## src/rtl/tft_frame_scheduler_pkg.sv

```systemverilog
// Shared types and constants for the TFT frame scheduler.
//   rgb565_t       : one RGB565 pixel
//   sched_state_e  : scheduler FSM states
//   TFT_W / TFT_H  : panel size in pixels; X_W / Y_W : coordinate widths
package tft_pkg;

  localparam int unsigned TFT_W = 320;
  localparam int unsigned TFT_H = 240;
  localparam int unsigned X_W   = 9;
  localparam int unsigned Y_W   = 8;
  localparam int unsigned RGB_W = 16;
  localparam int unsigned CNT_W = 8;

  typedef logic [RGB_W-1:0] rgb565_t;

  typedef enum logic [1:0] {
    IDLE = 2'd0,
    SCAN = 2'd1,
    FEND = 2'd2,
    HOLD = 2'd3
  } sched_state_e;

endpackage

```

## src/rtl/tft_frame_scheduler_if.sv

```systemverilog
// Pixel stream handshake between the scheduler and the ILI9341 SPI driver.
//   px_req    : driver -> scheduler, 1-cycle pixel request
//   px_vld    : scheduler -> driver, 1-cycle pulse, px_rgb valid
//   px_rgb    : scheduler -> driver, RGB565 pixel
//   tft_stall : scheduler -> driver, driver must not request while high
// master = scheduler side, slave = driver side.
interface tft_frame_scheduler_if;
  import tft_pkg::*;

  logic    px_req;
  logic    px_vld;
  rgb565_t px_rgb;
  logic    tft_stall;

  modport master (input px_req, output px_vld, output px_rgb, output tft_stall);
  modport slave  (output px_req, input px_vld, input px_rgb, input tft_stall);

endinterface

```

## src/rtl/tft_frame_scheduler_scan_counter.sv

```systemverilog
// Column-major scan counter: y is the inner index, x the outer one.
//   clk, rst : clock, async active-low reset
//   adv      : advance one pixel this cycle
//   x, y     : registered current coordinate
//   last_c   : current coordinate is the final pixel of the frame
module scan_counter
  import tft_pkg::*;
#(
  parameter int unsigned H_PIX = TFT_W,
  parameter int unsigned V_PIX = TFT_H
) (
  input  logic           clk,
  input  logic           rst,
  input  logic           adv,
  output logic [X_W-1:0] x,
  output logic [Y_W-1:0] y,
  output logic           last_c
);

  logic [X_W-1:0] x_q, x_d;
  logic [Y_W-1:0] y_q, y_d;
  logic           x_end_c, y_end_c;

  assign x_end_c = (x_q == X_W'(H_PIX - 1));
  assign y_end_c = (y_q == Y_W'(V_PIX - 1));
  assign last_c  = x_end_c && y_end_c;

  // Next coordinate: y wraps into x, x wraps to start a new frame.
  always_comb begin
    x_d = x_q;
    y_d = y_q;
    if (adv) begin
      if (y_end_c) begin
        y_d = '0;
        x_d = x_end_c ? '0 : x_q + X_W'(1);
      end else begin
        y_d = y_q + Y_W'(1);
      end
    end
  end

  always_ff @(posedge clk or negedge rst) begin
    if (!rst) begin
      x_q <= '0;
      y_q <= '0;
    end else begin
      x_q <= x_d;
      y_q <= y_d;
    end
  end

  assign x = x_q;
  assign y = y_q;

endmodule

```

## src/rtl/tft_frame_scheduler.sv

```systemverilog
// Frame scheduler between the per-layer renderers and the ILI9341 SPI driver.
// Scans x/y, resolves layer priority into a registered RGB565 pixel and opens
// an update window for game logic between frames while the TFT stream stalls.
//   clk, rst     : clock, async active-low reset
//   en           : scan enable, evaluated at frame boundaries
//   px_if        : pixel handshake (px_req in; px_vld, px_rgb, tft_stall out)
//   x, y         : coordinate presented to the renderers
//   layer_hit    : renderer hits for (x,y), index 0 highest priority
//   override     : force HIT_RGB
//   upd_req/gnt/done : update window handshake
//   frame_start, frame_done, frame_cnt, hold_timeout : frame status
module tft_frame_scheduler
  import tft_pkg::*;
#(
  parameter int unsigned               H_PIX     = TFT_W,
  parameter int unsigned               V_PIX     = TFT_H,
  parameter int unsigned               N_LAYERS  = 4,
  parameter logic [16*N_LAYERS-1:0]    LAYER_RGB = '0,
  parameter rgb565_t                   BG_RGB    = 16'hFFFF,
  parameter rgb565_t                   HIT_RGB   = 16'hF800,
  parameter int unsigned               HOLD_MAX  = 65535
) (
  input  logic                  clk,
  input  logic                  rst,
  input  logic                  en,
  tft_frame_scheduler_if.master px_if,
  output logic [X_W-1:0]        x,
  output logic [Y_W-1:0]        y,
  input  logic [N_LAYERS-1:0]   layer_hit,
  input  logic                  override,
  input  logic                  upd_req,
  output logic                  upd_gnt,
  input  logic                  upd_done,
  output logic                  frame_start,
  output logic                  frame_done,
  output logic [CNT_W-1:0]      frame_cnt,
  output logic                  hold_timeout
);

  localparam int unsigned HOLD_W = (HOLD_MAX > 1) ? $clog2(HOLD_MAX) : 1;

  sched_state_e      state_q, state_d;
  logic [HOLD_W-1:0] hold_cnt_q, hold_cnt_d;
  logic              hold_to_q, hold_to_d;
  logic              px_vld_q, px_vld_d;
  rgb565_t           px_rgb_q, px_rgb_d;
  logic              stall_q, stall_d;
  logic              upd_gnt_q, upd_gnt_d;
  logic              frame_start_q, frame_start_d;
  logic              frame_done_q, frame_done_d;
  logic [CNT_W-1:0]  frame_cnt_q, frame_cnt_d;
  logic              adv_c;
  logic              last_c;
  logic              first_c;
  rgb565_t           colour_c;

  scan_counter #(
    .H_PIX (H_PIX),
    .V_PIX (V_PIX)
  ) u_scan (
    .clk    (clk),
    .rst    (rst),
    .adv    (adv_c),
    .x      (x),
    .y      (y),
    .last_c (last_c)
  );

  assign first_c = (x == '0) && (y == '0);

  // Priority mux: walk from lowest priority up so the lowest set index wins.
  always_comb begin
    colour_c = BG_RGB;
    for (int i = N_LAYERS - 1; i >= 0; i--) begin
      if (layer_hit[i]) colour_c = LAYER_RGB[16*i +: 16];
    end
    if (override) colour_c = HIT_RGB;
  end

  // Next-state and registered-output logic.
  always_comb begin
    state_d       = state_q;
    hold_cnt_d    = hold_cnt_q;
    hold_to_d     = hold_to_q;
    px_vld_d      = 1'b0;
    px_rgb_d      = px_rgb_q;
    frame_start_d = 1'b0;
    frame_done_d  = 1'b0;
    frame_cnt_d   = frame_cnt_q;
    adv_c         = 1'b0;

    unique case (state_q)
      IDLE: begin
        if (en) state_d = SCAN;
      end
      SCAN: begin
        if (px_if.px_req) begin
          adv_c         = 1'b1;
          px_vld_d      = 1'b1;
          px_rgb_d      = colour_c;
          frame_start_d = first_c;
          // Leaving SCAN on the last accept stalls the driver before it can
          // request pixel (0,0) of the next frame.
          if (last_c) begin
            frame_done_d = 1'b1;
            frame_cnt_d  = frame_cnt_q + CNT_W'(1);
            state_d      = FEND;
          end
        end
      end
      FEND: begin
        hold_cnt_d = '0;
        if (upd_req)  state_d = HOLD;
        else if (en)  state_d = SCAN;
        else          state_d = IDLE;
      end
      HOLD: begin
        // A done arriving with the timeout is treated as a normal exit.
        if (upd_done) begin
          state_d = en ? SCAN : IDLE;
        end else if (hold_cnt_q == HOLD_W'(HOLD_MAX - 1)) begin
          hold_to_d = 1'b1;
          state_d   = en ? SCAN : IDLE;
        end else begin
          hold_cnt_d = hold_cnt_q + HOLD_W'(1);
        end
      end
      default: state_d = IDLE;
    endcase

    stall_d   = (state_d != SCAN);
    upd_gnt_d = (state_d == HOLD);
  end

  always_ff @(posedge clk or negedge rst) begin
    if (!rst) begin
      state_q       <= IDLE;
      hold_cnt_q    <= '0;
      hold_to_q     <= 1'b0;
      px_vld_q      <= 1'b0;
      px_rgb_q      <= '0;
      stall_q       <= 1'b1;
      upd_gnt_q     <= 1'b0;
      frame_start_q <= 1'b0;
      frame_done_q  <= 1'b0;
      frame_cnt_q   <= '0;
    end else begin
      state_q       <= state_d;
      hold_cnt_q    <= hold_cnt_d;
      hold_to_q     <= hold_to_d;
      px_vld_q      <= px_vld_d;
      px_rgb_q      <= px_rgb_d;
      stall_q       <= stall_d;
      upd_gnt_q     <= upd_gnt_d;
      frame_start_q <= frame_start_d;
      frame_done_q  <= frame_done_d;
      frame_cnt_q   <= frame_cnt_d;
    end
  end

  assign px_if.px_vld    = px_vld_q;
  assign px_if.px_rgb    = px_rgb_q;
  assign px_if.tft_stall = stall_q;
  assign upd_gnt         = upd_gnt_q;
  assign frame_start     = frame_start_q;
  assign frame_done      = frame_done_q;
  assign frame_cnt       = frame_cnt_q;
  assign hold_timeout    = hold_to_q;

endmodule

```

## src/flat_wrapper.sv

```systemverilog
// flat-port wrapper written by rule: the top's interface ports become plain ports
module tft_frame_scheduler_flat import tft_pkg::*;
#(
  parameter int unsigned               H_PIX     = TFT_W,
  parameter int unsigned               V_PIX     = TFT_H,
  parameter int unsigned               N_LAYERS  = 4,
  parameter logic [16*N_LAYERS-1:0]    LAYER_RGB = '0,
  parameter rgb565_t                   BG_RGB    = 16'hFFFF,
  parameter rgb565_t                   HIT_RGB   = 16'hF800,
  parameter int unsigned               HOLD_MAX  = 65535
)
  (clk, rst, en, x, y, layer_hit, override, upd_req, upd_gnt, upd_done, frame_start, frame_done, frame_cnt, hold_timeout, px_if_px_req, px_if_px_vld, px_if_px_rgb, px_if_tft_stall);
  tft_frame_scheduler_if px_if_i ();
  input  logic clk;
  input  logic rst;
  input  logic en;
  output logic [X_W-1:0] x;
  output logic [Y_W-1:0] y;
  input  logic [N_LAYERS-1:0] layer_hit;
  input  logic override;
  input  logic upd_req;
  output logic upd_gnt;
  input  logic upd_done;
  output logic frame_start;
  output logic frame_done;
  output logic [CNT_W-1:0] frame_cnt;
  output logic hold_timeout;
  input wire logic [$bits(px_if_i.px_req)-1:0] px_if_px_req;
  output wire logic [$bits(px_if_i.px_vld)-1:0] px_if_px_vld;
  output wire logic [$bits(px_if_i.px_rgb)-1:0] px_if_px_rgb;
  output wire logic [$bits(px_if_i.tft_stall)-1:0] px_if_tft_stall;
  assign px_if_i.px_req = px_if_px_req;
  assign px_if_px_vld = px_if_i.px_vld;
  assign px_if_px_rgb = px_if_i.px_rgb;
  assign px_if_tft_stall = px_if_i.tft_stall;
  tft_frame_scheduler #(.H_PIX(H_PIX), .V_PIX(V_PIX), .N_LAYERS(N_LAYERS), .LAYER_RGB(LAYER_RGB), .BG_RGB(BG_RGB), .HIT_RGB(HIT_RGB), .HOLD_MAX(HOLD_MAX)) u_core (.clk(clk), .rst(rst), .en(en), .px_if(px_if_i), .x(x), .y(y), .layer_hit(layer_hit), .override(override), .upd_req(upd_req), .upd_gnt(upd_gnt), .upd_done(upd_done), .frame_start(frame_start), .frame_done(frame_done), .frame_cnt(frame_cnt), .hold_timeout(hold_timeout));
endmodule
```

## config.mk

```make
export PLATFORM = ihp-sg13g2
export DESIGN_NAME = tft_frame_scheduler_flat
export DESIGN_NICKNAME = d
export VERILOG_FILES = /design/src/rtl/tft_frame_scheduler_pkg.sv /design/src/rtl/tft_frame_scheduler_if.sv /design/src/rtl/tft_frame_scheduler_scan_counter.sv /design/src/rtl/tft_frame_scheduler.sv /design/src/flat_wrapper.sv
export SDC_FILE = /design/constraint.sdc
export NUM_CORES = 1
export LEC_CHECK = 0
export ABC_CLOCK_PERIOD_IN_PS = 1300
export BUFFER_PORTS_ARGS = -buffer_cell sg13g2_buf_2
export CAP_MARGIN = 25
export CORE_UTILIZATION = 30
export CTS_CLUSTER_DIAMETER = 120
export CTS_CLUSTER_SIZE = 6
export DETAILED_ROUTE_END_ITERATION = 7
export PLACE_DENSITY = 0.58
export REMOVE_ABC_BUFFERS = 1
export SLEW_MARGIN = 20
export SYNTH_ARGS = -nofsm -noshare
export SYNTH_HDL_FRONTEND = slang
export SYNTH_SLANG_ARGS = --single-unit
```

## constraint.sdc

```tcl
create_clock -name clk -period 1.3 [get_ports clk]
set_input_delay 0.065 -clock clk [delete_from_list [all_inputs] [get_ports clk]]
set_output_delay 0.065 -clock clk [all_outputs]
set_load 0.02 [all_outputs]
```

## ihp-sg13g2_excerpts/config.mk

```make
# Excerpt of ihp-sg13g2/config.mk
# The design's config.mk overrides what is set with ?=.
export DONT_USE_CELLS += \
sg13g2_lgcp_1 \
sg13g2_sighold \
sg13g2_slgcp_1 \
sg13g2_dfrbp_2
export CORE_MARGIN ?= 17.5
export PLACE_DENSITY ?= 0.65
export MIN_ROUTING_LAYER    ?= Metal2
export MAX_ROUTING_LAYER    ?= Metal5
```

## ihp-sg13g2_excerpts/tech.lef

```lef
# Excerpt of ihp-sg13g2/lef/sg13g2_tech.lef
LAYER Metal2
  TYPE ROUTING ;
  DIRECTION VERTICAL ;
  PITCH 0.48 ;
  WIDTH 0.20 ;
END Metal2
LAYER Metal3
  TYPE ROUTING ;
  DIRECTION HORIZONTAL ;
  PITCH 0.42 ;
  WIDTH 0.20 ;
END Metal3
LAYER Metal4
  TYPE ROUTING ;
  DIRECTION VERTICAL ;
  PITCH 0.48 ;
  WIDTH 0.20 ;
END Metal4
LAYER Metal5
  TYPE ROUTING ;
  DIRECTION HORIZONTAL ;
  PITCH 0.42 ;
  WIDTH 0.20 ;
END Metal5
# Excerpt of ihp-sg13g2/lef/sg13g2_stdcell.lef
SITE CoreSite
  CLASS CORE ;
  SIZE 0.48 BY 3.78 ;
END CoreSite
```

## ihp-sg13g2_excerpts/setRC.tcl

```tcl
# Excerpt of ihp-sg13g2/setRC.tcl
# Resistance in kohm and capacitance in pF, per um of wire. Final timing uses extracted values instead.
set_layer_rc -layer Metal2 -resistance 2.53519E-03 -capacitance 1.69121E-04
set_layer_rc -layer Metal3 -resistance 1.54329E-03 -capacitance 1.82832E-04
set_layer_rc -layer Metal4 -resistance 6.31424E-04 -capacitance 1.66454E-04
set_layer_rc -layer Metal5 -resistance 6.84051E-04 -capacitance 8.57431E-05
set_wire_rc -signal -resistance 2.07259E-03 -capacitance 1.73072E-04
set_wire_rc -clock -resistance 2.48603E-03 -capacitance 1.44812E-04
```

## ihp-sg13g2_excerpts/cells.lib

```liberty
/* An excerpt, not the whole library; the values are those that the flow read. Cells: for some kinds
   of gate, the type with the most total area after synthesis of the first run. Some cells of the
   worst setup path after synthesis of the first run are included. Delay tables are given for some
   arcs of that path, cut to the rows and columns near its slews and loads. Where several tables fit
   an arc's edges, the slowest sets its delay; tables that set no delay on this path are left out.
   Everything else is left out. */
/* ihp-sg13g2/lib/sg13g2_stdcell_typ_1p20V_25C.lib */
library (sg13g2_stdcell_typ_1p20V_25C) {
  delay_model : table_lookup;
  capacitive_load_unit (1,pf);
  leakage_power_unit : "1pW";
  time_unit : "1ns";
  voltage_unit : "1V";
  nom_temperature : 25;
  nom_voltage : 1.2;
  operating_conditions (sg13g2_stdcell_typ_1p20V_25C) {
    process : 1;
    temperature : 25;
    voltage : 1.2;
  }
  lu_table_template (TIMING_DELAY_7x7ds1) {
    variable_1 : input_net_transition;
    variable_2 : total_output_net_capacitance;
  }
  cell (sg13g2_buf_4) {
    area : 14.5152;
    pin (X) {
      direction : "output";
      function : "A";
      timing () {
        related_pin : "A";
        timing_sense : positive_unate;
        timing_type : combinational;
        cell_fall (TIMING_DELAY_7x7ds1) {
          index_1 ("0.0186, 0.0966, 0.174");
          index_2 ("0.001, 0.0936, 0.156");
          values ( \
            "0.0624446, 0.126646, 0.162059", \
            "0.0998451, 0.165055, 0.200625", \
            "0.124525, 0.191821, 0.227359" \
          );
        }
      }
    }
    pin (A) {
      direction : "input";
      capacitance : 0.00370215;
    }
  }
  cell (sg13g2_dfrbpq_1) {
    area : 48.9888;
    cell_leakage_power : 510.516;
    pin (Q) {
      direction : "output";
      function : "IQ";
      timing () {
        related_pin : "CLK";
        timing_sense : non_unate;
        timing_type : rising_edge;
        cell_rise (TIMING_DELAY_7x7ds1) {
          index_1 ("0.0186, 0.0966");
          index_2 ("0.039, 0.0648");
          values ( \
            "0.264872, 0.336742", \
            "0.303134, 0.374646" \
          );
        }
      }
    }
    pin (CLK) {
      direction : "input";
      capacitance : 0.00276968;
    }
    pin (D) {
      direction : "input";
      capacitance : 0.00141962;
    }
    pin (RESET_B) {
      direction : "input";
      capacitance : 0.00508666;
    }
    ff (IQ,IQN) {
      clear : "RESET_B'";
      clocked_on : "CLK";
      next_state : "D";
    }
  }
  cell (sg13g2_nand2_1) {
    area : 7.2576;
    cell_leakage_power : 81.2456;
    pin (Y) {
      direction : "output";
      function : "!(A*B)";
    }
    pin (A) {
      direction : "input";
      capacitance : 0.00288593;
    }
    pin (B) {
      direction : "input";
      capacitance : 0.00297812;
    }
  }
  cell (sg13g2_nand4_1) {
    area : 10.8864;
    pin (Y) {
      direction : "output";
      function : "!(A*B*C*D)";
      timing () {
        related_pin : "B";
        timing_sense : negative_unate;
        timing_type : combinational;
        cell_fall (TIMING_DELAY_7x7ds1) {
          index_1 ("0.0186, 0.0966, 0.174, 0.3294");
          index_2 ("0.001, 0.0234");
          values ( \
            "0.0712232, 0.249198", \
            "0.0971045, 0.281225", \
            "0.115536, 0.311595", \
            "0.142168, 0.366828" \
          );
        }
      }
    }
    pin (A) {
      direction : "input";
      capacitance : 0.00287103;
    }
    pin (B) {
      direction : "input";
      capacitance : 0.00301034;
    }
    pin (C) {
      direction : "input";
      capacitance : 0.00302907;
    }
    pin (D) {
      direction : "input";
      capacitance : 0.00299934;
    }
  }
  cell (sg13g2_nor4_1) {
    area : 10.8864;
    pin (Y) {
      direction : "output";
      function : "!(A+B+C+D)";
      timing () {
        related_pin : "B";
        timing_sense : negative_unate;
        timing_type : combinational;
        cell_rise (TIMING_DELAY_7x7ds1) {
          index_1 ("0.0186, 0.0966");
          index_2 ("0.001, 0.0234");
          values ( \
            "0.110973, 0.377816", \
            "0.136035, 0.404107" \
          );
        }
      }
    }
    pin (A) {
      direction : "input";
      capacitance : 0.00298675;
    }
    pin (B) {
      direction : "input";
      capacitance : 0.003003;
    }
    pin (C) {
      direction : "input";
      capacitance : 0.00297233;
    }
    pin (D) {
      direction : "input";
      capacitance : 0.00283259;
    }
  }
  cell (sg13g2_or4_1) {
    area : 14.5152;
    pin (X) {
      direction : "output";
      function : "(A+B+C+D)";
      timing () {
        related_pin : "C";
        timing_sense : positive_unate;
        timing_type : combinational;
        cell_fall (TIMING_DELAY_7x7ds1) {
          index_1 ("0.174, 0.3294");
          index_2 ("0.001, 0.0234");
          values ( \
            "0.213231, 0.301363", \
            "0.247228, 0.338341" \
          );
        }
      }
    }
    pin (A) {
      direction : "input";
      capacitance : 0.00258785;
    }
    pin (B) {
      direction : "input";
      capacitance : 0.00249715;
    }
    pin (C) {
      direction : "input";
      capacitance : 0.00246439;
    }
    pin (D) {
      direction : "input";
      capacitance : 0.00238229;
    }
  }
  cell (sg13g2_xnor2_1) {
    area : 14.5152;
    cell_leakage_power : 194.767;
    pin (Y) {
      direction : "output";
      function : "!(A^B)";
    }
    pin (A) {
      direction : "input";
      capacitance : 0.00562179;
    }
    pin (B) {
      direction : "input";
      capacitance : 0.00508831;
    }
  }
  cell (sg13g2_xor2_1) {
    area : 14.5152;
    pin (X) {
      direction : "output";
      function : "(A^B)";
      timing () {
        related_pin : "B";
        timing_sense : positive_unate;
        timing_type : combinational;
        when : "!A";
        cell_rise (TIMING_DELAY_7x7ds1) {
          index_1 ("0.0966, 0.174");
          index_2 ("0.001, 0.0234, 0.039");
          values ( \
            "0.106176, 0.236836, 0.326459", \
            "0.127468, 0.258204, 0.347816" \
          );
        }
      }
    }
    pin (A) {
      direction : "input";
      capacitance : 0.00574527;
    }
    pin (B) {
      direction : "input";
      capacitance : 0.00513561;
    }
  }
}
```

## The excerpt's cells in the synthesized netlist of the first run

Instances and area:

| cell | count | total area (µm²) |
|---|---|---|
| dfrbpq_1 | 51 | 2498.4 |
| nand2_1 | 28 | 203.2 |
| xnor2_1 | 14 | 203.2 |
| nor4_1 | 16 | 174.2 |
| or4_1 | 6 | 87.1 |
| nand4_1 | 7 | 76.2 |
| xor2_1 | 5 | 72.6 |
| buf_4 | 1 | 14.5 |
| types not in the excerpt (20) | 167 | 1592.8 |
| total | 295 | 4922.2 |

## Worst setup path after synthesis of the first run, arc by arc

OpenSTA, ideal clock, no wires.

- Kind: flip-flop to flip-flop
- Launch clock arrival: 0.0000 ns

Arcs:

| cell | arc | edge in and out | input transition (ns) | output load (pF) | arc delay (ns) | output arrival (ns) |
|---|---|---|---|---|---|---|
| dfrbpq_1 | CLK->Q | rise->rise | 0.0000 | 0.0403 | 0.2594 | 0.2594 |
| nand4_1 | B->Y | rise->fall | 0.1709 | 0.0132 | 0.2214 | 0.4809 |
| or4_1 | C->X | fall->fall | 0.1918 | 0.0036 | 0.2272 | 0.7080 |
| buf_4 | A->X | fall->fall | 0.0458 | 0.0316 | 0.0968 | 0.8049 |
| nor4_1 | B->Y | fall->rise | 0.0394 | 0.0052 | 0.1680 | 0.9728 |
| xor2_1 | B->X | rise->rise | 0.1701 | 0.0014 | 0.1288 | 1.1016 |

- Arrival: 1.1016 ns
- Data required time: 1.1745 ns
- Path slack: 0.0729 ns

==> results of run 1 <==
-- path summary, 6_finish.rpt --
| kind | depth (start not counted) | start | slack, ns | end |
|---|---|---|---|---|
| setup / recovery | 6 | u_core.state_q[0] | 0.1 | u_core.u_scan.x[4] |
| hold / removal | 3 | upd_req | 0.06 | u_core.upd_gnt |
| setup reg to reg | 6 | u_core.state_q[0] | 0.1 | u_core.u_scan.x[4] |
| hold reg to reg | 1 | u_core.frame_cnt[7] | 0.29 | u_core.frame_cnt[7] |
| max in group asynchronous | 3 | rst | 0.85 | u_core.u_scan.x[4] |
| min in group asynchronous | 1 | rst | 0.10 | u_core.hold_cnt_q[3] |
-- worst min-delay path, stage by stage --
cell and delay [ns]:
buf_2 0.07, nand3b_1 0.07, nand2_1 0.06
-- final cells by class --
type / instances / area [sq um] / share of cell area [%]
multi-input cells: 204 / 2150 / 37.1
repair buffers: 107 / 916 / 15.8
clock inverters: 5 / 27.2 / 0.469
flip-flops and latches: 51 / 2500 / 43.1
inverters: 14 / 76.2 / 1.31
clock buffers: 9 / 131 / 2.25
-- power groups by stage --
| stage | combinational (uW) | clock, uW | sequential (uW) |
|---|---|---|---|
| after global placement | 493 | 0 | 2280 |
| after global routing | 550 | 704 | 2260 |
| after CTS | 501 | 651 | 2260 |
| after detailed placement | 497 | 0 | 2290 |
| final | 489 | 622 | 2250 |
| after floorplan | 125 | 0 | 2410 |
-- flip-flops by register name, summed over array words and instances (netlist names) --
signal,cells
u_core.upd_gnt,1
u_core.px_if.px_vld,1
u_core.u_scan.y,8
u_core.px_if.px_rgb,2
u_core.state_q,2
u_core.frame_start,1
u_core.frame_cnt,8
u_core.hold_timeout,1
u_core.u_scan.x,9
u_core.hold_cnt_q,16
u_core.frame_done,1
u_core.px_if.tft_stall,1
-- kinds of logic after synthesis --
logic type	Yosys count
mux	8
compound gates	38
simple gates	139
flops	51
buf+inv	40
xor+xnor	19
-- what timing repair did --
item | in CTS | in global routing
endpoints found under the setup margin | 0 | 5
gates resized for setup | 0 | 1
hold buffers | 1 | 0
endpoints found under the hold margin | 1 | 0
setup buffers | 0 | 2
-- metal layers --
layer   wire, microns  track usage, %  vias up
Metal2           5420            12.9      980
Metal1              -               -     1248
Metal4             91               0        0
Metal5              0               0        -
Metal3           4020            7.67       20
-- synth_stat cells --
cell type  number
a21o_1          6
a21oi_1         6
a22oi_1         7
and2_1         10
and3_1          4
and4_1          3
buf_1          23
buf_2           2
buf_4           1
dfrbpq_1       51
inv_1          14
mux2_1          8
nand2_1        28
nand2b_1        3
nand3_1        18
nand3b_1        6
nand4_1         7
nor2_1         12
nor2b_1        11
nor3_1          9
nor4_1         16
nor4_2          2
o21ai_1        19
or2_1           2
or3_1           2
or4_1           6
xnor2_1        14
xor2_1          5
-- stage by stage --
stage / hold WS (ns) / TNS (ns) / power, uW / util, % / area, sq um
after floorplan: 0.146 / -3.21 / 2530 / - / 4720
after global placement: 0.218 / 0 / 2780 / 35.2 / 5610
after detailed placement: 0.239 / 0 / 2780 / 35.2 / 5610
after CTS: 0.0555 / 0 / 3410 / 36.3 / 5780
after global routing: 0.0541 / -0.00574 / 3520 / 36.4 / 5800
final: 0.0590 / 0 / 3360 / 36.4 / 5800
==> results.md, run 1 <==
* Site Rows at 33
* Sw power at ~700 uW
* Internal power at between 2000 and 3000 uW
* Global placer's final weighted congestion at about 0.45
* Remaining antenna violation count at 0
* Nets at slightly below 400
* WP buf/inv at 2
* Dpl hpwl at between 7000 and 8000 microns
* FILL cells at 1,032
* Switching Fraction at 20.5%
* Complex-gate fraction of the synthesized area at slightly below 8%
* Most frequent cells in the layout: buf_2 (59), dfrbpq_1 (51), buf_1 (45)
* Sink Count at just over 50
* Max VDD drop at roughly 14 mV
* First-pass GRT wire length at between 15,000 and 20,000 microns
* Routed length per instance at 24.5 microns
* Global Route Usage Sum at about 5%
* Synth area leader: dfrbpq_1
* Post-route insts no fill at 390
* Final worst path period share at just over 90%
* N_diodes at 0
* Max-Cap Viols at 0
* Sequential share of power at 67.0%
* WP data required at between 1 and 1.5 ns
* # DRC at 0
* Area share of and/or/nand/nor cells after synthesis at between 20 and 30%
* Leakage at 0.657 uW
* Combinational power share at between 10% and 20%
* Clock latency on the worst-skew pair at 0.24 ns
* Via count at ~2,200
* Placed insts at 373
* Yosys cell types at 28
* Num CTS Buffers at 9
* Worst slack at placement at roughly 0.066 ns
* Max H-tree Level at 3
* Type of the worst min-delay path: input pin to flip-flop
* Clock root buffer master: buf_4
* Mapped Avg Cell Area at 16.7 sq um
* Commonest non-fill, non-tap cell in the layout: buf_2
* Worst Path Arrival at about 1.3 ns
* FF+latch count, synth at around 50
* Pins over their fanout limit at 0
* CTS Buffer Depth at 2
* DR vias/cell at 5.76
* XOR/XNOR Fraction of Synth Area at around 5.6%
* Pin count of the biggest net entering global routing at 9
* Top cells by area, synth: dfrbpq_1 (51%), nand2_1 (4.1%), xnor2_1 (4.1%)
* Clock share of power at roughly 19%
* Seq/Total Area, Yosys at between 50 and 60%
* CP max stage delay at about 0.2 ns
* Fmax at ~830 MHz
* Chip width at 163 microns
* Fin. Hold Viols at 0
* Largest family of logic cells by synthesized area: simple AND/OR/NAND/NOR gates
* Routed Wire Length at 9540 microns
* Core Box Area at 15,900 sq um
* Final slew viol count at 0
* Worst path top cell family by delay: simple AND/OR/NAND/NOR gates
* Clock Pin Slew Worst Setup and Hold Paths at about 0.050 ns
* Initial antenna violation count at 0
* Clock skew after layout at 0.0116 ns
* Fraction of synthesized area in multiplexers at slightly below 3%
* Yosys top cell area share at 50.8%
* Starting Density at 30.9%
* DRT iter0 DRCs at 150
* Initial DRT Pass Iterations at 4
* Measured slew at the worst slew-check pin at between 0.2 and 0.3 ns
* CTS tree: done
* GRT overflow at 0
* Worst Path Max Fanout at 8
* Die ar. at 26,600 sq um
* Post-Syn Area at just under 5000 sq um
* Worst path slowest cell: dfrbpq_1
* Vias in the first global route at ~2,400
* Final setup fails at 0
* Syn-to-layout area delta at 17.8%
* CP dominant cell by count: buf_1
* Critical path, cell by cell: nand3b_1 > buf_1 > nor4_2 > buf_1 > nand3_1 > xnor2_1
* # port buffers at between 50 and 60
* N_taps at 0
* I/O pin cnt at 58
* Power Density at just under 600 nW/um^2
* Final Worst Setup Slack at around 0.10 ns
* Slew HR at 89.8%
* Min cycle time layout at around 1.2 ns
* Layout cell share with drive strength beyond 1 at between 10% and 20%
* Ys Warns at 1
* Die Span Y at 163 microns
* Worst setup SP type: flip-flop
* Critical Path End Type: flip-flop
* Mapped Cells at 295
* Status: finished clean
* Worst Setup Path Type: flip-flop to flip-flop
(Power assumes the default switching activity.)
==> run 2, diff against run 1 <==
Settings changed: PLACE_DENSITY 0.58 to unset.
==> run 2 against run 1 <==
Critical path depth is 1 lower. Combinational power is 5.1% lower. Global-route usage is 0.056 points lower.
==> results.md, run 2 (synthesized netlist as in run 1, its figures left out) <==
* Nets at 393
* Routed Wire Length at approximately 9700 microns
* N_diodes at 0
* Clock Pin Slew Worst Setup and Hold Paths at around 0.05 ns
* Combinational power share at between 10% and 20%
* Most frequent cells in the layout: buf_2 (61), dfrbpq_1 (51), buf_1 (40)
* Num CTS Buffers at 9
* Chip width at ~160 microns
* CP max stage delay at roughly 0.25 ns
* Layout cell share with drive strength beyond 1 at between 10% and 20%
* Setup TNS at 0 ns
* Clock share of power at between 15 and 20%
* Worst reg-to-reg path cell count at 5
* Global Route Usage Sum at 4.94%
* Worst setup SP type: flip-flop
* Power Density at 580 nW/um^2
* Die ar. at around 27,000 sq um
* Final hold slack at approximately 0.046 ns
* Reg2reg setup slack at 0.06 ns
* Reg2reg start: u_core.hold_cnt_q[4]
* # DRC at 0
* # port buffers at 57
* CTS Buffer Depth at 2
* Syn-to-layout area delta at 17.4%
* Internal power at between 2000 and 3000 uW
* Routed length per instance at about 25 microns
* Vias in the first global route at 2,246
* Core Box Area at ~16,000 sq um
* Max VDD drop at 6.73 mV
* Min-delay src: upd_req
* Max reg flops at 16
* I/O pin cnt at 58
* Worst Path Max Fanout at 6
* Pin count of the biggest net entering global routing at 9
* Die Span Y at 163 microns
* Final worst path period share at between 90% and 100%
* Slew HR at roughly 90%
* CTS tree: done
* WP data required at ~1.4 ns
* Sink Count at between 50 and 60
* Site Rows at 33
* Sequential share of power at roughly 68%
* Initial antenna violation count at 0
* Max-Cap Viols at 0
* Remaining antenna violation count at 0
* Worst Path Arrival at 1.36 ns
* Fmax at roughly 800 MHz
* Starting Density at around 31%
* N_taps at 0
* RSZ-0062 raised after global routing: no
* First-pass GRT wire length at between 10,000 and 15,000 microns
* Max H-tree Level at 3
* Initial DRT Pass Iterations at 4
* Switching Fraction at ~20%
* Clock root buffer master: buf_4
* WHS Path Cells at 3
* Commonest non-fill, non-tap cell in the layout: buf_2
* Worst path slowest cell: dfrbpq_1
* DRT iter0 DRCs at about 130
* Hold path endpoint: u_core.upd_gnt
* GRT overflow at 0
* Critical path, cell by cell: nand4_1 > buf_1 > nor4_2 > mux2_1 > a21o_1
* Fin. Hold Viols at 0
* Global placer's final weighted congestion at about 0.46
* Min cycle time layout at roughly 1.2 ns
* Final setup fails at 0
* Worst Setup Path Type: flip-flop to flip-flop
* Measured slew at the worst slew-check pin at between 0.2 and 0.25 ns
* Pins over their fanout limit at 0
* Critical Path End Type: flip-flop
* Dpl hpwl at 7500 microns
* Status: finished clean
* Clock skew after layout at roughly 0.0053 ns
* Via count at around 2,300
* DR vias/cell at between 5 and 6
* WP buf/inv at 1
* Sw power at between 600 and 700 uW
* Worst path top cell family by delay: simple AND/OR/NAND/NOR gates
* Leakage at 0.656 uW
* Type of the worst min-delay path: input pin to flip-flop
* Final slew viol count at 0
* Top reg by flops: u_core.hold_cnt_q
* Clock latency on the worst-skew pair at 0.24 ns
* Crit Reg-Reg Endpoint: u_core.hold_cnt_q[11]
==> run 2: changes by cell type in the layout (fill, tap and decap cells not counted) <==
cell | before | now
buf_1 | 45 | 40
nor4_1 | 16 | 13
nor4_2 | 2 | 5
buf_2 | 59 | 61
buf_4 | 10 | 9
buf_8 | 1 | 0
nor2_1 | 12 | 11
nor2_2 | 0 | 1
==> run 2: worst register-to-register path, stage by stage, from the launching register on <==
cell and delay, ns:
dfrbpq_1 0.25, nand4_1 0.18, buf_1 0.18, nor4_2 0.19
mux2_1 0.21, a21o_1 0.12
==> run 2: routing by layer <==
metal   track usage (%)  vias to the layer above  wire length (microns)
Metal1                -                     1252                      -
Metal2             12.8                     1008                   5480
Metal3             7.54                       39                   4020
Metal4                0                        0                    146
Metal5                0                        -                      0
==> run 2: repair_timing <==
action | CTS | global route
endpoints found under the setup margin | 0 | 7
hold buffers | 1 | 0
setup buffers | 0 | 2
hold endpoints to repair | 1 | 0
gates resized for setup | 0 | 6
==> run 2: worst max path at each step <==
stage	start	to	slack, ns	cells after the start
3_3_place_gp	u_core.state_q[1]	u_core.u_scan.x[8]	0.1	5
4_1_cts	u_core.hold_cnt_q[4]	u_core.hold_cnt_q[11]	0.04	5
6_report	u_core.hold_cnt_q[4]	u_core.hold_cnt_q[11]	0.06	5
2_1_floorplan	u_core.state_q[0]	u_core.u_scan.x[5]	-0.23	4
5_1_grt	u_core.u_scan.y[5]	u_core.u_scan.x[8]	0.007	5
3_5_place_dp	u_core.hold_cnt_q[4]	u_core.hold_cnt_q[11]	0.06	5
==> run 2: area by class of cell <==
type	instances	area (sq um)
clock buffers	9	131
clock inverters	5	27.2
fillers	1039	10100
inverters	14	76.2
multi-input cells	204	2180
flip-flops and latches	51	2500
repair buffers	102	860
==> run 2: power groups by stage <==
stage | clock (uW) | sequential, uW | combinational (uW)
floorplan | 0 | 2410 | 125
CTS | 641 | 2270 | 469
global placement | 0 | 2300 | 459
detailed placement | 0 | 2300 | 466
global route | 694 | 2280 | 514
finish | 615 | 2270 | 464
==> run 2: per-stage QoR <==
| step | instances | power (uW) | utilization, % | worst slack, ns | cell area (sq um) |
|---|---|---|---|---|---|
| after global placement | 368 | 2760 | 34.8 | 0.0957 | 5550 |
| after floorplan | 269 | 2530 | - | -0.226 | 4720 |
| after detailed placement | 368 | 2770 | 34.8 | 0.0616 | 5550 |
| after global routing | 385 | 3490 | 36.3 | 0.00668 | 5780 |
| final | 385 | 3350 | 36.3 | 0.0628 | 5780 |
| after CTS | 383 | 3380 | 35.9 | 0.0374 | 5720 |
==> run 3, diff against run 2 <==
Settings changed: GPL_ROUTABILITY_DRIVEN set to 0, REMOVE_ABC_BUFFERS 1 to unset.
==> run 3 against run 2 <==
Hold slack lost 0.0035 ns. Sequential power is essentially flat. Highest routed layer unchanged. Sequential share of layout area grew 0.11 points. Total power is essentially flat. Setup slack gained 0.072 ns. Final area shrank 0.25%. Sequential cell count is the same. Routed wire length shrank 2.7%. Register-to-register slack gained 0.07 ns. First-iteration DRC count shrank 27%. Critical path depth is the same.
==> results.md, run 3 (synthesized netlist as in run 1, its figures left out) <==
* Status: finished clean
* Max reg flops at 16
* I/O pin cnt at 58
* GRT overflow at 0
* Fmax at 858 MHz
* Final worst path period share at roughly nine tenths
* # DRC at 0
* Leakage at about 0.66 uW
* Nets at just under 400
* RSZ-0062 raised after global routing: no
* Pins over their fanout limit at 0
* Clock skew after layout at approximately 0.0070 ns
* Core Box Area at ~16,000 sq um
* # port buffers at 57
* Power Density at 582 nW/um^2
* Global Route Usage Sum at under 10%
* Sequential share of power at 67.4%
* Sw power at roughly 680 uW
* Site Rows at 33
* Critical Path End Type: flip-flop
* Measured slew at the worst slew-check pin at around 0.24 ns
* N_diodes at 0
* Starting Density at approximately 31%
* DR vias/cell at ~6
* End point of the critical path: u_core.px_if.tft_stall
* Remaining antenna violation count at 0
* Clock root buffer master: buf_4
* Clock share of power at between 10% and 20%
* WP data required at ~1.4 ns
* Commonest non-fill, non-tap cell in the layout: buf_2
* Most frequent cells in the layout: buf_2 (61), dfrbpq_1 (51), buf_1 (41)
* Die Span Y at around 160 microns
* Slew HR at between 90 and 100%
* Clock Pin Slew Worst Setup and Hold Paths at around 0.05 ns
* Crit Reg-Reg Endpoint: u_core.px_if.tft_stall
* Worst reg-to-reg path cell count at 5
* Finished Core Util at 36.2%
* Reg2reg setup slack at approximately 0.13 ns
* Initial DRT Pass Iterations at 4
* Max H-tree Level at 3
* Final setup fails at 0
* Top reg by flops: u_core.hold_cnt_q
* DRT iter0 DRCs at 94
* CTS tree: done
* Initial antenna violation count at 0
* First-pass GRT wire length at roughly 15,000 microns
* Pin count of the biggest net entering global routing at 9
* Internal power at approximately 2700 uW
* Chip width at between 150 and 200 microns
* Worst Path Max Fanout at 7
* Vias in the first global route at ~2,400
* Worst Path Arrival at roughly 1.3 ns
* Num CTS Buffers at 9
* Combinational power share at between 10% and 20%
* Clock latency on the worst-skew pair at about 0.24 ns
* Switching Fraction at between 20% and 30%
* FILL cells at ~1,000
* Type of the worst min-delay path: input pin to flip-flop
* Routed Wire Length at approximately 9400 microns
* Reg2reg start: u_core.hold_cnt_q[4]
* Via count at ~2,300
* Min cycle time layout at approximately 1.2 ns
* Crit path from: u_core.hold_cnt_q[4]
* Fin. Hold Viols at 0
* Dpl hpwl at roughly 7400 microns
* Die ar. at 26,600 sq um
* Setup TNS at 0 ns
* Syn-to-layout area delta at 17.1%
* Syn nets at 306
* Final slew viol count at 0
* Layout cell share with drive strength beyond 1 at about a fifth
* Worst setup SP type: flip-flop
* Routed length per instance at 24.3 microns
* CTS Buffer Depth at 2
* Worst Setup Path Type: flip-flop to flip-flop
* Max VDD drop at ~9.1 mV
* Sink Count at 51
* Max-Cap Viols at 0
* N_taps at 0
==> run 3: changes by cell type in the layout (fill, tap and decap cells not counted) <==
cell    before  now
buf_1       40   41
buf_4        9   10
nor2_2       1    0
nor4_1      13   16
nor4_2       5    2
nor2_1      11   12
==> run 3: worst max-delay path, cell delays in order, from the launching register on <==
cell,delay [ns]
dfrbpq_1,0.23
nand4_1,0.12
buf_1,0.16
or4_1,0.25
o21ai_1,0.16
a21o_1,0.14
==> run 3: layout make-up <==
type | count | area (sq um) | share of cell area [%]
clock buffers | 9 | 131 | 2.27
inverters | 14 | 76.2 | 1.32
clock inverters | 5 | 27.2 | 0.472
multi-input cells | 204 | 2150 | 37.3
repair buffers | 104 | 882 | 15.3
flip-flops and latches | 51 | 2500 | 43.4
==> run 3: power groups by stage <==
stage | combinational (uW) | sequential, uW | clock (uW)
6_report | 491 | 2260 | 601
5_1_grt | 544 | 2270 | 683
4_1_cts | 498 | 2260 | 624
3_5_place_dp | 492 | 2290 | 0
3_3_place_gp | 485 | 2290 | 0
2_1_floorplan | 165 | 2380 | 0
==> run 3: how the worst min path moves through the flow <==
stage	startpoint	to	slack, ns	cells after the start
after floorplan	override	u_core.px_if.px_rgb[10]	0.15	1
after detailed placement	override	u_core.px_if.px_rgb[10]	0.22	2
after global routing	layer_hit[3]	u_core.px_if.px_rgb[10]	0.04	4
final	layer_hit[3]	u_core.px_if.px_rgb[10]	0.04	4
after global placement	override	u_core.px_if.px_rgb[10]	0.21	2
after CTS	layer_hit[3]	u_core.px_if.px_rgb[10]	0.03	4
==> run 3: repair_timing <==
item                                   4_1_cts  5_1_grt
setup buffers                                0        1
setup endpoints to repair                    0        3
hold buffers                                 1        0
gates resized for setup                      0        1
endpoints found under the hold margin        1        0
==> run 3: routing by layer <==
| metal | GRT usage (%) | share of wire (%) | up-vias | wire [microns] |
|---|---|---|---|---|
| Metal4 | 0 | 0.47 | 0 | 44 |
| Metal2 | 11.9 | 54 | 1022 | 5050 |
| Metal1 | - | - | 1248 | - |
| Metal3 | 8.36 | 46 | 8 | 4290 |
| Metal5 | 0 | 0 | - | 0 |
==> run 3: through the flow <==
step	power [uW]	cell area (sq um)	cells	setup slack, ns	hold slack, ns
CTS	3380	5750	386	0.109	0.0310
global placement	2770	5570	371	0.146	0.214
floorplan	2550	4920	295	0.0729	0.146
finish	3350	5760	387	0.134	0.0426
global route	3500	5760	387	0.0158	0.0357
detailed placement	2780	5570	371	0.128	0.219
